===== src/rtl/alu_share_arbiter.sv =====
// Round-robin arbiter/sequencer sharing one combinational ALU among N_REQ requesters.
// Accepts one {opcode, a, b} transaction, runs it through the ALU for one cycle and returns the result.
module alu_share_arbiter #(
  parameter int N_REQ  = 4,
  parameter int DATA_W = 8,
  parameter int OP_W   = 8
) (
  input  logic                     clk,
  input  logic                     reset,
  input  logic [N_REQ-1:0]         req_valid,
  output logic [N_REQ-1:0]         req_ready,
  input  logic [N_REQ*OP_W-1:0]    req_opcode,
  input  logic [N_REQ*DATA_W-1:0]  req_a,
  input  logic [N_REQ*DATA_W-1:0]  req_b,
  output logic [N_REQ-1:0]         rsp_valid,
  input  logic [N_REQ-1:0]         rsp_ready,
  output logic [DATA_W-1:0]        rsp_result,
  output logic [4:0]               rsp_flags,
  output logic                     rsp_err,
  output logic [OP_W-1:0]          alu_opcode,
  output logic [DATA_W-1:0]        alu_a,
  output logic [DATA_W-1:0]        alu_b,
  input  logic [DATA_W-1:0]        alu_result,
  input  logic [4:0]               alu_flags,
  output logic                     busy,
  output logic [2:0]               grant_id,
  output logic [1:0]               dbg_state
);

  localparam int IDX_W = (N_REQ > 1) ? $clog2(N_REQ) : 1;
  localparam logic [OP_W-1:0] OP_NOP = '1;
  localparam logic [OP_W-1:0] OP_DIV = OP_W'(3);
  localparam logic [OP_W-1:0] OP_MOD = OP_W'(4);

  typedef enum logic [1:0] {
    IDLE = 2'd0,
    EXEC = 2'd1,
    RESP = 2'd2
  } state_e;

  state_e               state_q, state_d;
  logic [IDX_W-1:0]     rr_ptr_q, gnt_q;
  logic [OP_W-1:0]      op_q;
  logic [DATA_W-1:0]    a_q, b_q;
  logic [DATA_W-1:0]    result_q;
  logic [4:0]           flags_q;
  logic                 err_q;

  logic                 found;
  logic [IDX_W-1:0]     win;
  logic [IDX_W-1:0]     idx;
  logic                 div0;

  // Handshakes: a request transfers on the edge where req_valid[i] & req_ready[i];
  // a response completes on the edge where rsp_valid[g] & rsp_ready[g] for the granted g.

  // Scan starts just after the last winner, so the last winner has lowest priority.
  always_comb begin
    found = 1'b0;
    win   = '0;
    idx   = '0;
    for (int k = 1; k <= N_REQ; k++) begin
      idx = IDX_W'((int'(rr_ptr_q) + k) % N_REQ);
      if (!found && req_valid[idx]) begin
        found = 1'b1;
        win   = idx;
      end
    end
  end

  assign div0 = ((op_q == OP_DIV) || (op_q == OP_MOD)) && (b_q == '0);

  always_comb begin
    state_d = state_q;
    case (state_q)
      IDLE:    if (found) state_d = EXEC;
      EXEC:    state_d = RESP;
      RESP:    if (rsp_ready[gnt_q]) state_d = IDLE;
      default: state_d = IDLE;
    endcase
  end

  always_ff @(posedge clk or posedge reset) begin
    if (reset) state_q <= IDLE;
    else       state_q <= state_d;
  end

  always_ff @(posedge clk or posedge reset) begin
    if (reset) begin
      rr_ptr_q <= IDX_W'(N_REQ - 1);
      gnt_q    <= '0;
      op_q     <= '0;
      a_q      <= '0;
      b_q      <= '0;
      result_q <= '0;
      flags_q  <= '0;
      err_q    <= 1'b0;
    end else begin
      if (state_q == IDLE && found) begin
        op_q     <= req_opcode[int'(win)*OP_W +: OP_W];
        a_q      <= req_a[int'(win)*DATA_W +: DATA_W];
        b_q      <= req_b[int'(win)*DATA_W +: DATA_W];
        gnt_q    <= win;
        rr_ptr_q <= win;
      end
      if (state_q == EXEC) begin
        // A zero divisor never reaches the ALU; the response is a fixed error pattern.
        if (div0) begin
          result_q <= '1;
          flags_q  <= '0;
          err_q    <= 1'b1;
        end else begin
          result_q <= alu_result;
          flags_q  <= alu_flags;
          err_q    <= 1'b0;
        end
      end
    end
  end

  always_comb begin
    req_ready = '0;
    rsp_valid = '0;
    if (state_q == IDLE && found) req_ready[win] = 1'b1;
    if (state_q == RESP) rsp_valid[gnt_q] = 1'b1;
  end

  assign alu_opcode = (state_q == EXEC && !div0) ? op_q : OP_NOP;
  assign alu_a      = a_q;
  assign alu_b      = b_q;
  assign rsp_result = result_q;
  assign rsp_flags  = flags_q;
  assign rsp_err    = err_q;
  assign busy       = (state_q != IDLE);
  assign grant_id   = 3'(gnt_q);
  assign dbg_state  = state_q;

endmodule


===== config.mk =====
export PLATFORM = asap7
export DESIGN_NAME = alu_share_arbiter
export DESIGN_NICKNAME = d
export VERILOG_FILES = /design/src/rtl/alu_share_arbiter.sv
export SDC_FILE = /design/constraint.sdc
export NUM_CORES = 1
export LEC_CHECK = 0
export ABC_AREA = 1
export BUFFER_PORTS_ARGS = -buffer_cell BUFx3_ASAP7_75t_R
export CAP_MARGIN = 0
export CORE_MARGIN = 0.5
export CORE_UTILIZATION = 25
export CORNER = TC
export CTS_CLUSTER_DIAMETER = 8
export DETAILED_ROUTE_END_ITERATION = 16
export GPL_ROUTABILITY_DRIVEN = 1
export SLEW_MARGIN = 20
export SYNTH_ARGS = -nofsm -noshare
export SYNTH_HDL_FRONTEND = slang
export SYNTH_SLANG_ARGS = --single-unit
export TNS_END_PERCENT = 1

===== constraint.sdc =====
# times in ps, capacitances in fF
create_clock -name clk -period 380 [get_ports clk]
set_input_delay 76 -clock clk [delete_from_list [all_inputs] [get_ports clk]]
set_output_delay 76 -clock clk [all_outputs]
set_load 10 [all_outputs]

After elaboration in Yosys (flattened, before gate mapping) --
Cells that the tools add are included.
Word-level totals: output and inout port bits 52, register bits 44, input bits 119, word-level logic and storage cells 78
Operators by class: shift operators 3, multiplexer cells 31, equal/unequal tests 6, order comparisons 8, reductions and logical operators 17, add/sub/neg operators 4
Operators by type and width (number):
- 32-bit by 6-bit indexed part select with 8-bit output | 3
- 2-bit by 3-bit less-than comparator with 1-bit output, second input constant | 6
- 8-bit two-way mux | 2
- 1-bit two-way mux | 12
- 2-bit two-way mux | 6
- 1-bit binary-select mux with 2-bit select | 5
- 8-bit by 2-bit == test with 1-bit output, second input constant | 1
- 8-bit by 3-bit == test with 1-bit output, second input constant | 1
- 1-bit logical AND | 8
- 8-bit zero test | 1
- 4-bit two-way mux | 2
- 2-bit one-hot mux with 3 select lines | 1
- 5-bit two-way mux | 1
- 2-bit by 1-bit adder with 2-bit output, second input constant | 2
- 2-bit adder, second input constant | 2
- 1-bit demux with 2-bit select | 2
- 2-bit by 1-bit greater-or-equal comparator with 1-bit output, second input constant | 2
- 1-bit zero test | 4
- 2-bit != test, second input constant | 2
- 2-bit by 1-bit == test with 1-bit output, second input constant | 1
- 2-bit == test, second input constant | 1
- 2-bit zero test | 1
- 2-bit AND reduction | 1
- 2-bit nonzero test | 1
- 1-bit logical OR | 1

Logic depth before layout (Yosys ltp) --
Gate-level depths: netlist of the first run.
depth in word-level cells 18, depth in mapped cells 12, mapped depth without buffers 11

Least setup slack after synthesis of the first run --
OpenSTA, ideal clock, no wires.
kind flip-flop to output port, from register rr_ptr_q[0], to output port req_ready[3], path buffers 1, data required time 304.0 ps, stages on the path, launching flop included 10, slack -70.1 ps, arrival time 374.1 ps, cell sequence DFFASRHQNx1 INVx1 NOR2x1 OAI22x1 OAI21x1 NAND2x2 OAI21x1 BUFx3 INVx2 AND3x1
Between the ends: longest elaborated chain between the ends 18
Ends and longest elaborated chain:
- start: declaration | line 42 | logic [IDX_W-1:0] rr_ptr_q, gnt_q;
- start signal: assignment | line 90 | rr_ptr_q <= IDX_W'(N_REQ - 1);
- start signal: assignment | line 104 | rr_ptr_q <= win;
- 2-bit by 1-bit adder with 2-bit output | line 63 | idx = IDX_W'((int'(rr_ptr_q) + k) % N_REQ);
- 1-bit binary-select mux with 2-bit select | line 64 | if (!found && req_valid[idx]) begin
- 1-bit two-way mux (implied by the code) | line 64
- 1-bit two-way mux | line 64
- 1-bit zero test | line 64
- 1-bit logical AND | line 64
- 1-bit two-way mux | line 64
- 1-bit zero test | line 64
- [... 2 more ...]
- 1-bit zero test | line 64
- 1-bit logical AND | line 64
- 2-bit two-way mux | line 64
- 2-bit by 3-bit less-than comparator with 1-bit output (implied by the code) / 2-bit by 1-bit greater-or-equal comparator with 1-bit output (equally long branches) | line 124 | if (state_q == IDLE && found) req_ready[win] = 1'b1;
- 1-bit logical AND (implied by the code) | line 124
- 1-bit two-way mux (implied by the code) | line 124
- 1-bit demux with 2-bit select | line 124
- 4-bit two-way mux (*) | line 124
- end: declaration | line 11 | output logic [N_REQ-1:0] req_ready,
Mark *: on every way between the ends. The rest lies on a longest branch, timed or not. The select of a mux whose other input is x is not followed.

Worst setup path after layout of the first run --
from register rr_ptr_q[0], to output port req_ready[1]
The elaborated chain is that of the path after synthesis.

==> results of run 1 <==
[metrics by stage]
stage | setup TNS, ps | util, % | cell area [um^2] | hold slack [ps] | std cells
6_report | -471 | 36.8 | 81.9 | 32.6 | 801
5_1_grt | -926 | 36.8 | 81.9 | 29.5 | 801
4_1_cts | -510 | 36.7 | 81.8 | 30.8 | 800
3_5_place_dp | -103 | 35.5 | 79.1 | 57.8 | 785
3_3_place_gp | -19.5 | 35.5 | 79.1 | 57.8 | 785
2_1_floorplan | -111 | - | 59.6 | 56.4 | 497
[cell usage after synthesis (2+ instances only)]
library cell	number
AOI21x1	78
NOR2x1	65
NAND2x1	62
INVx1	60
NAND3x1	48
DFFASRHQNx1	44
BUFx2	22
AND2x2	16
AOI22x1	8
BUFx3	8
OAI21x1	8
AND3x1	6
AO21x1	6
AO22x1	5
NOR3x1	3
AND4x1	2
NAND2x2	2
OR3x1	2
[final cells by class]
class,instances,area [um^2]
clock buffer,6,0.685
clock inverter,2,0.175
fill,1122,141
inverter,61,2.81
multi-input combinational,317,36.2
sequential,44,16.7
tap,110,3.21
tie,45,1.97
timing repair buffer,216,20.2
[timing repair]
item                       CTS  global route
pin swaps                   26            18
gates resized for setup     24             2
setup endpoints to repair   28            35
setup buffers                7             1
[worst min path at each step]
stage | startpoint | to | slack, ps
6_report | alu_result[7] | rsp_result[7] | 33
5_1_grt | alu_result[6] | rsp_result[6] | 29
4_1_cts | alu_result[4] | rsp_result[4] | 31
3_5_place_dp | rsp_result[0] | rsp_result[0] | 58
3_3_place_gp | rsp_result[6] | rsp_result[6] | 58
2_1_floorplan | rsp_result[0] | rsp_result[0] | 56
[worst register-to-register path, delay by kind of cell (launching register included)]
kind                   cells  stage delay, ps
buffers and inverters      5             136
flip-flops                 1              77
AO/OA/AOI/OAI              4              87
AND/OR/NAND/NOR            4              76
[routing by layer]
layer	track usage (%)	share of wire (%)	wire, um
M7	0	0	0
M6	0	0	0
M5	1.87	3.8	55
M4	2.29	8.1	118
M3	13.0	45	654
M2	16.8	43	626
[registers in the layout, summed over array words and instances, names as in the netlist]
signal,count
dbg_state,2
alu_b,8
rsp_err,1
rr_ptr_q,2
rsp_result,8
rsp_flags,5
alu_a,8
gnt_q,2
op_q,8
[placed cells by master (no fill, tap or decap), types with 2 or more instances in the layout]
cell type and instances:
BUFx3 203, AOI21x1 78, NAND2x1 59, NOR2x1 56
INVx1 55, NAND3x1 48, DFFASRHQNx1 44, TIEHIx1 44
AND2x2 11, NOR2x2 9, OAI21x1 8, AOI22x1 8
BUFx6f 8, AO21x1 6, NAND2x2 5, AND2x4 5
AND3x1 5, AO22x1 5, BUFx4 5, BUFx12f 5
INVx3 3, INVx2 3, NOR3x1 3, AND4x1 2
OR3x1 2
[kinds of logic (layout without fill, tap and decap cells)]
logic type             after synthesis  count (layout)  share of synthesized area (%)
AO/OA/AOI/OAI                      108             108                           22.4
XOR/XNOR                             2               2                          0.565
buffers and inverters               91             285                           8.78
flip-flops                          44              44                           29.4
other                                2              45                          0.154
AND/OR/NAND/NOR                    207             207                           38.7
==> impl_metrics.py, run 1 <==
metrics = {
    "status": {
        "status": "finished, violations left",
        "violations": "setup timing",
    },
    "sta": {
        "finalSetupViolations": 33,
        "fmax_mhz": 2260,
        "relSlewSlack_pct": 51.3,
        "fin_skew_ps": 5.12,
        "fin_ws_ps": -62.8,
        "maxSlewViolCount": 0,
        "tightest_slew_ps": 156,
        "hold_viol": 0,
        "period_needed_ps": 443,
        "grt_setup_unrepaired": "yes",
        "final.period_utilization_pct": 117,
    },
    "worst_setup_path": {
        "startpoint_type": "flip-flop",
        "worst_r2r_endpoint": "alu_a[4]",
        "path_cells": "BUFx3 -> NOR2x2 -> OAI22x1 -> BUFx6f -> NOR3x1 -> OAI21x1 -> BUFx3 -> NOR2x2 -> AND2x4 -> BUFx12f",
        "cpPeakStageDelay_ps": 77,
        "worstReg2RegStart": "rr_ptr_q[0]",
        "cp.depth": 10,
        "startpoint": "rr_ptr_q[0]",
        "worst-setup-path-type": "reg2out",
        "crit_arrival_ps": 367,
        "end_kind": "output port",
        "r2r_cells": 13,
        "crit_fanout": 4,
        "crit_required_ps": 304,
        "critPathCapture": "req_ready[1]",
        "cp_slowest_cell": "DFFASRHQNx1",
        "cp_top_family": "buffers and inverters",
        "reg2reg_slack_ps": -14,
        "worst-path-buf-inv": 4,
    },
    "die": {
        "start_util_pct": 25.5,
        "die_w_um": 16.1,
        "dieArea_um2": 258,
        "ios": 171,
        "die_h_um": 16.1,
        "num_rows": 55,
        "coreArea_um2": 223,
    },
    "clocking": {
        "clk_pin_slew_ps": 29,
        "cts_tree": "built",
        "hold_buffers": 0,
        "cts_max_path_buffers": 2,
        "clock-root-buffer": "BUFx4",
        "cts_max_level": 2,
        "cts_sinks": 44,
        "clk_latency_ps": 59,
        "numCtsBuffers": 5,
    },
    "route": {
        "vias": 4590,
        "post_drt_wl_per_cell_um": 1.81,
        "dr.pass1.iters": 2,
        "antenna_left": 0,
        "wirelength_um": 1450,
        "drtIter0Drc": 26,
        "via_per_inst": 5.73,
        "drc": 0,
    },
    "final_layout": {
        "diodes": 0,
        "drive_above_1_share_pct": 38.4,
        "fin_nets": 809,
        "syn2layout_area_growth_pct": 44.2,
    },
    "global_route": {
        "track_usage_pct": 6.92,
        "grt_max_degree": 46,
        "grt_pass1_vias": 4581,
        "grt-ovfl-total": 0,
        "grt_pass1_wl_um": 2290,
    },
    "logic_synthesis": {
        "synthesis.area_um2": 56.8,
        "ys_ff_latch": 44,
        "yosysSeqAreaShare_pct": 29.4,
        "synth_area_leaders": "DFFASRHQNx1 29%, AOI21x1 16%, NAND3x1 14%",
        "synth_cell_types": 27,
        "ys_warn_count": 1,
        "synth_top_area_share_pct": 29.4,
        "synthArstFlopShare_pct": 100,
        "syn_inst": 454,
        "synth_area_per_cell_um2": 0.125,
        "yosys.area.top_type": "DFFASRHQNx1",
        "synth_top_flop_cell": "DFFASRHQNx1",
    },
    "hold_path": {
        "min_path_type": "in2reg",
        "hold_depth": 3,
    },
    "place": {
        "port_buffers": 169,
        "dp_hpwl_um": 1220,
        "gp_congestion": 0.550,
        "dp_slack_ps": -11.0,
    },
    "run": {
        "drv_cap": 0,
    },
}
Power of run 1 is left out: the tool's default activity adds up to more than one toggle a clock period on the data nets, which glitch-free logic cannot reach.
==> run 2, diff against run 1 <==
--- a/config.mk
+++ b/config.mk
@@ -8,12 +8,15 @@
 export ABC_AREA = 1
 export BUFFER_PORTS_ARGS = -buffer_cell BUFx3_ASAP7_75t_R
 export CAP_MARGIN = 0
+export CELL_PAD_IN_SITES_DETAIL_PLACEMENT = 1
+export CELL_PAD_IN_SITES_GLOBAL_PLACEMENT = 2
 export CORE_MARGIN = 0.5
 export CORE_UTILIZATION = 25
 export CORNER = TC
 export CTS_CLUSTER_DIAMETER = 8
 export DETAILED_ROUTE_END_ITERATION = 16
 export GPL_ROUTABILITY_DRIVEN = 1
+export PLACE_DENSITY = 0.79
 export SLEW_MARGIN = 20
 export SYNTH_ARGS = -nofsm -noshare
 export SYNTH_HDL_FRONTEND = slang
==> run 2 against run 1 <==
Net effect: the flow still finishes with violations (setup timing); global-route usage rose by 0.56 points; clock skew is 0.76 ps lower; routed wire length increased by 8.7%; worst setup slack worse by 11 ps; cell count down 0.12%; critical path depth unchanged; sequential share of layout area down 0.19 points; utilization increased by 0.34 points; first-iteration DRC count grew 100%; maximum frequency is 2.4% lower; critical path type unchanged.
==> impl_metrics.py, run 2 (synthesized netlist as in run 1, its figures left out) <==
metrics = {
    "global_route": {
        "grt-ovfl-total": 0,
        "grt_pass1_vias": 4948,
        "grt_pass1_wl_um": 2510,
        "grt_max_degree": 46,
        "track_usage_pct": 7.48,
    },
    "clocking": {
        "numCtsBuffers": 5,
        "cts_tree": "built",
        "clock-root-buffer": "BUFx4",
        "clk_latency_ps": 59,
        "clk_pin_slew_ps": 30,
        "hold_buffers": 0,
        "cts_max_path_buffers": 2,
        "cts_max_level": 2,
        "cts_sinks": 44,
    },
    "sta": {
        "final.period_utilization_pct": 119,
        "period_needed_ps": 454,
        "relSlewSlack_pct": 57.6,
        "fin_skew_ps": 4.36,
        "tightest_slew_ps": 136,
        "finalSetupViolations": 36,
        "fmax_mhz": 2200,
        "maxSlewViolCount": 0,
        "fin_ws_ps": -73.9,
        "hold_viol": 0,
        "grt_setup_unrepaired": "yes",
    },
    "final_layout": {
        "layout_common_cells": "193 x BUFx3, 78 x AOI21x1, 60 x NAND2x1",
        "final_common_cell": "BUFx3",
        "diodes": 0,
        "fin_nets": 808,
        "syn2layout_area_growth_pct": 45.5,
        "drive_above_1_share_pct": 38.0,
        "finish.instance_area_um2": 82.7,
    },
    "status": {
        "status": "finished, violations left",
        "violations": "setup timing",
    },
    "die": {
        "num_rows": 55,
        "coreArea_um2": 223,
        "dieArea_um2": 258,
        "die_h_um": 16.1,
        "die_w_um": 16.1,
        "start_util_pct": 25.5,
        "ios": 171,
    },
    "place": {
        "placed_area_um2": 79.7,
        "dp_slack_ps": -16.6,
        "port_buffers": 169,
        "dp_hpwl_um": 1340,
        "gp_congestion": 0.577,
    },
    "hold_path": {
        "min_path_type": "in2async",
    },
    "worst_setup_path": {
        "crit_arrival_ps": 378,
        "crit_required_ps": 304,
        "worst-setup-path-type": "reg2out",
        "startpoint_type": "flip-flop",
        "end_kind": "output port",
        "crit_fanout": 7,
    },
    "route": {
        "via_per_inst": 5.92,
        "wl_m3_um": 738,
        "drtIter0Drc": 52,
        "antenna_left": 0,
        "m2Wirelength_um": 646,
        "dr.pass1.iters": 4,
        "post_drt_wl_per_cell_um": 1.97,
        "vias": 4737,
        "dr_wl_m4_um": 135,
        "wirelength_um": 1580,
        "drc": 0,
    },
    "run": {
        "drv_cap": 0,
    },
}
==> run 2: changes by cell type in the layout (fill, tap and decap cells not counted), moves of 3 or more <==
| cell | before | now |
|---|---|---|
| NOR2x2 | 9 | 6 |
| AND2x2 | 11 | 14 |
| NOR2x1 | 56 | 59 |
| AND2x4 | 5 | 2 |
| BUFx3 | 203 | 193 |
| BUFx6f | 8 | 16 |
==> run 2: layer usage <==
layer / GRT usage (%) / vias to the layer above / part of all wire (%)
M5: 1.98 / 0 / 3.7
M4: 2.67 / 80 / 8.5
M6: 0 / 0 / 0
M2: 17.5 / 2524 / 41
M1: - / 1880 / -
M3: 14.5 / 253 / 47
M7: 0 / - / 0
==> run 2: path summary, 6_finish.rpt <==
check / slack, ps / start / end / cells after the start
min in group clk: 31 / alu_result[5] / rsp_result[5] / 3
worst min register to register: 57 / rsp_result[6] / rsp_result[6] / 1
max in group asynchronous: 277 / reset / rsp_result[5] / 3
worst min-delay path: 30 / reset / op_q[5] / 2
worst max register to register: -33 / rr_ptr_q[0] / alu_a[5] / 14
worst max-delay path: -74 / rr_ptr_q[0] / req_ready[0] / 10
==> run 2: worst max-delay path: stages (launching register included) <==
cell and delay (ps):
DFFASRHQNx1 82, BUFx6f 33, XOR2x2 40, OAI21x1 17, NAND2x1 23, NAND3x1 15
NAND3x1 27, BUFx6f 24, NOR2x2 11, AND2x4 22, BUFx12f 19
==> run 2: what timing repair did <==
action	CTS	global route
hold endpoints to repair	0	0
setup buffers	8	2
resized for setup	20	4
endpoints found under the setup margin	32	36
pin swaps	19	12
==> run 2: layout make-up <==
cell class                      instances  area [um^2]
Timing Repair Buffer                  215         21.1
Clock buffer                            5        0.510
Tie cell                               45         1.97
Fill cell                            1369          140
Multi-Input combinational cell        317         36.0
Inverter                               61         2.83
Clock inverter                          3        0.335
Sequential cell                        44         16.7
Tap cell                              110         3.21
==> run 2: stage by stage <==
stage	setup TNS (ps)	util, %	hold slack [ps]	std cells
after floorplan	-111	-	56.4	497
after global placement	-36.8	35.7	57.9	782
after detailed placement	-210	35.7	58.2	782
after CTS	-514	36.8	28.5	798
after global routing	-1534	37.1	27.6	800
final	-1013	37.1	30.2	800
Power of run 2 is left out for the same reason.
==> run 3, diff against run 2 <==
--- a/config.mk
+++ b/config.mk
@@ -16,9 +16,10 @@
 export CTS_CLUSTER_DIAMETER = 8
 export DETAILED_ROUTE_END_ITERATION = 16
 export GPL_ROUTABILITY_DRIVEN = 1
-export PLACE_DENSITY = 0.79
+export PLACE_DENSITY = 0.8
+export SKIP_LAST_GASP = 1
 export SLEW_MARGIN = 20
 export SYNTH_ARGS = -nofsm -noshare
 export SYNTH_HDL_FRONTEND = slang
 export SYNTH_SLANG_ARGS = --single-unit
-export TNS_END_PERCENT = 1
+export TNS_END_PERCENT = 10
==> run 3 against run 2 <==
Net effect: the run still ends with setup timing unresolved; non-clock buffer count increased by 2; die area unchanged; global-route usage decreased by 0.19 points; first-iteration DRC count decreased by 35%; cell count increased by 0.25%; register-to-register slack got worse by 2 ps; utilization decreased by 0.26 points; routed wire length decreased by 2.5%.
==> impl_metrics.py, run 3 (synthesized netlist as in run 1, its figures left out) <==
metrics = {
    "sta": {
        "fmax_mhz": 2230,
        "grt_setup_unrepaired": "yes",
        "final.period_utilization_pct": 118,
        "maxSlewViolCount": 0,
        "relSlewSlack_pct": 48.4,
        "fin_skew_ps": 5.00,
        "period_needed_ps": 448,
        "finalSetupViolations": 36,
        "tns_ps": -1052,
        "fin_ws_ps": -68.0,
        "hold_viol": 0,
        "tightest_slew_ps": 165,
    },
    "clocking": {
        "cts_tree": "built",
        "hold_buffers": 0,
        "clk_latency_ps": 60,
        "cts_sinks": 44,
        "clk_pin_slew_ps": 29,
        "cts_max_path_buffers": 2,
        "clock-root-buffer": "BUFx4",
        "numCtsBuffers": 5,
        "cts_max_level": 2,
    },
    "route": {
        "antenna_left": 0,
        "post_drt_wl_per_cell_um": 1.92,
        "vias": 4740,
        "drtIter0Drc": 34,
        "drc": 0,
        "via_per_inst": 5.91,
        "wirelength_um": 1540,
        "dr.pass1.iters": 2,
    },
    "die": {
        "coreArea_um2": 223,
        "die_w_um": 16.1,
        "dieArea_um2": 258,
        "start_util_pct": 25.5,
        "num_rows": 55,
        "die_h_um": 16.1,
        "ios": 171,
    },
    "worst_setup_path": {
        "worst-setup-path-type": "reg2out",
        "crit_arrival_ps": 372,
        "worst_r2r_endpoint": "op_q[0]",
        "crit_fanout": 7,
        "r2r_cells": 14,
        "worstReg2RegStart": "rr_ptr_q[0]",
        "cp.depth": 10,
        "cp_top_family": "buffers and inverters",
        "path_common_cell": "BUFx6f",
        "crit_required_ps": 304,
        "cp_slowest_cell": "DFFASRHQNx1",
        "reg2reg_slack_ps": -35,
        "worst-path-buf-inv": 3,
        "startpoint_type": "flip-flop",
        "end_kind": "output port",
        "startpoint": "rr_ptr_q[0]",
        "cpPeakStageDelay_ps": 80,
        "path_cells": "BUFx6f -> XNOR2x2 -> OAI21x1 -> AOI21x1 -> NAND2x2 -> OAI21x1 -> BUFx6f -> NAND2x2 -> NOR2x2 -> BUFx6f",
    },
    "final_layout": {
        "syn2layout_area_growth_pct": 44.5,
        "final_common_cell": "BUFx3",
        "fin_nets": 810,
        "fillers": 1379,
        "layout_common_cells": "197 x BUFx3, 78 x AOI21x1, 60 x NAND2x1",
        "drive_above_1_share_pct": 37.9,
        "diodes": 0,
    },
    "place": {
        "port_buffers": 169,
        "gp_congestion": 0.552,
        "dp_hpwl_um": 1310,
    },
    "status": {
        "violations": "setup timing",
        "status": "finished, violations left",
    },
    "hold_path": {
        "hp-start": "alu_result[2]",
        "hold_depth": 3,
        "hold_path_end": "rsp_result[2]",
        "min_path_type": "in2reg",
    },
    "global_route": {
        "grt-ovfl-total": 0,
        "grt_pass1_wl_um": 2440,
        "track_usage_pct": 7.30,
        "grt_pass1_vias": 4736,
        "grt_max_degree": 46,
    },
    "run": {
        "drv_cap": 0,
    },
}
==> run 3: changes by cell type in the layout (fill, tap and decap cells not counted), moves of 2 or more <==
cell and delta:
BUFx3 +4, BUFx12f -3, BUFx6f +2, INVx1 +2, NAND3x1 +2, NAND3x2 -2, NOR2x1 -2, NOR2x2 +2
==> run 3: what timing repair did <==
action,4_1_cts,5_1_grt
cloned,0,0
setup buffers,7,3
pin swaps,6,12
setup endpoints to repair,26,36
gates resized for setup,6,6
==> run 3: worst reg2reg max path: cells and delay by family (launching register included) <==
family	cells	stage delay, ps
buffers and inverters	5	125
DFF	1	82
xor gates and xnor gates	1	41
AOI/OAI and AO/OA	4	65
and+or+nand+nor	4	84
==> run 3: per-stage QoR <==
step	area, um^2	std cells	utilization (%)	hold slack [ps]	setup slack (ps)
floorplan	59.6	497	-	56.4	-31.7
global placement	79.7	784	35.7	57.9	-4.61
detailed placement	79.7	784	35.7	58.1	-8.49
CTS	81.5	799	36.6	28.2	-69.2
global route	82.1	802	36.8	26.9	-80.4
finish	82.1	802	36.8	29.9	-68.0
==> run 3: area by class of cell <==
cell class	instances	area, um^2	share of cell area, %
multi-input cells	317	35.9	43.7
inverters	61	2.77	3.37
well taps	110	3.21	3.91
clock buffers	5	0.510	0.621
repair buffers	217	20.6	25.0
tie cells	45	1.97	2.40
clock inverters	3	0.539	0.657
flip-flops and latches	44	16.7	20.3
==> run 3: how the worst max path moves through the flow <==
stage | endpoint | slack, ps
finish | req_ready[2] | -68
global route | req_ready[2] | -80
CTS | req_ready[2] | -69
detailed placement | req_ready[2] | -8
global placement | req_ready[2] | -5
floorplan | req_ready[0] | -32
==> run 3: layer usage <==
metal	track usage [%]	routed length [um]	vias up
M7	0	0	-
M4	2.59	120	78
M3	13.6	699	273
M1	-	-	1886
M5	1.95	56	0
M6	0	0	0
M2	17.7	662	2503
Power of run 3 is left out for the same reason.
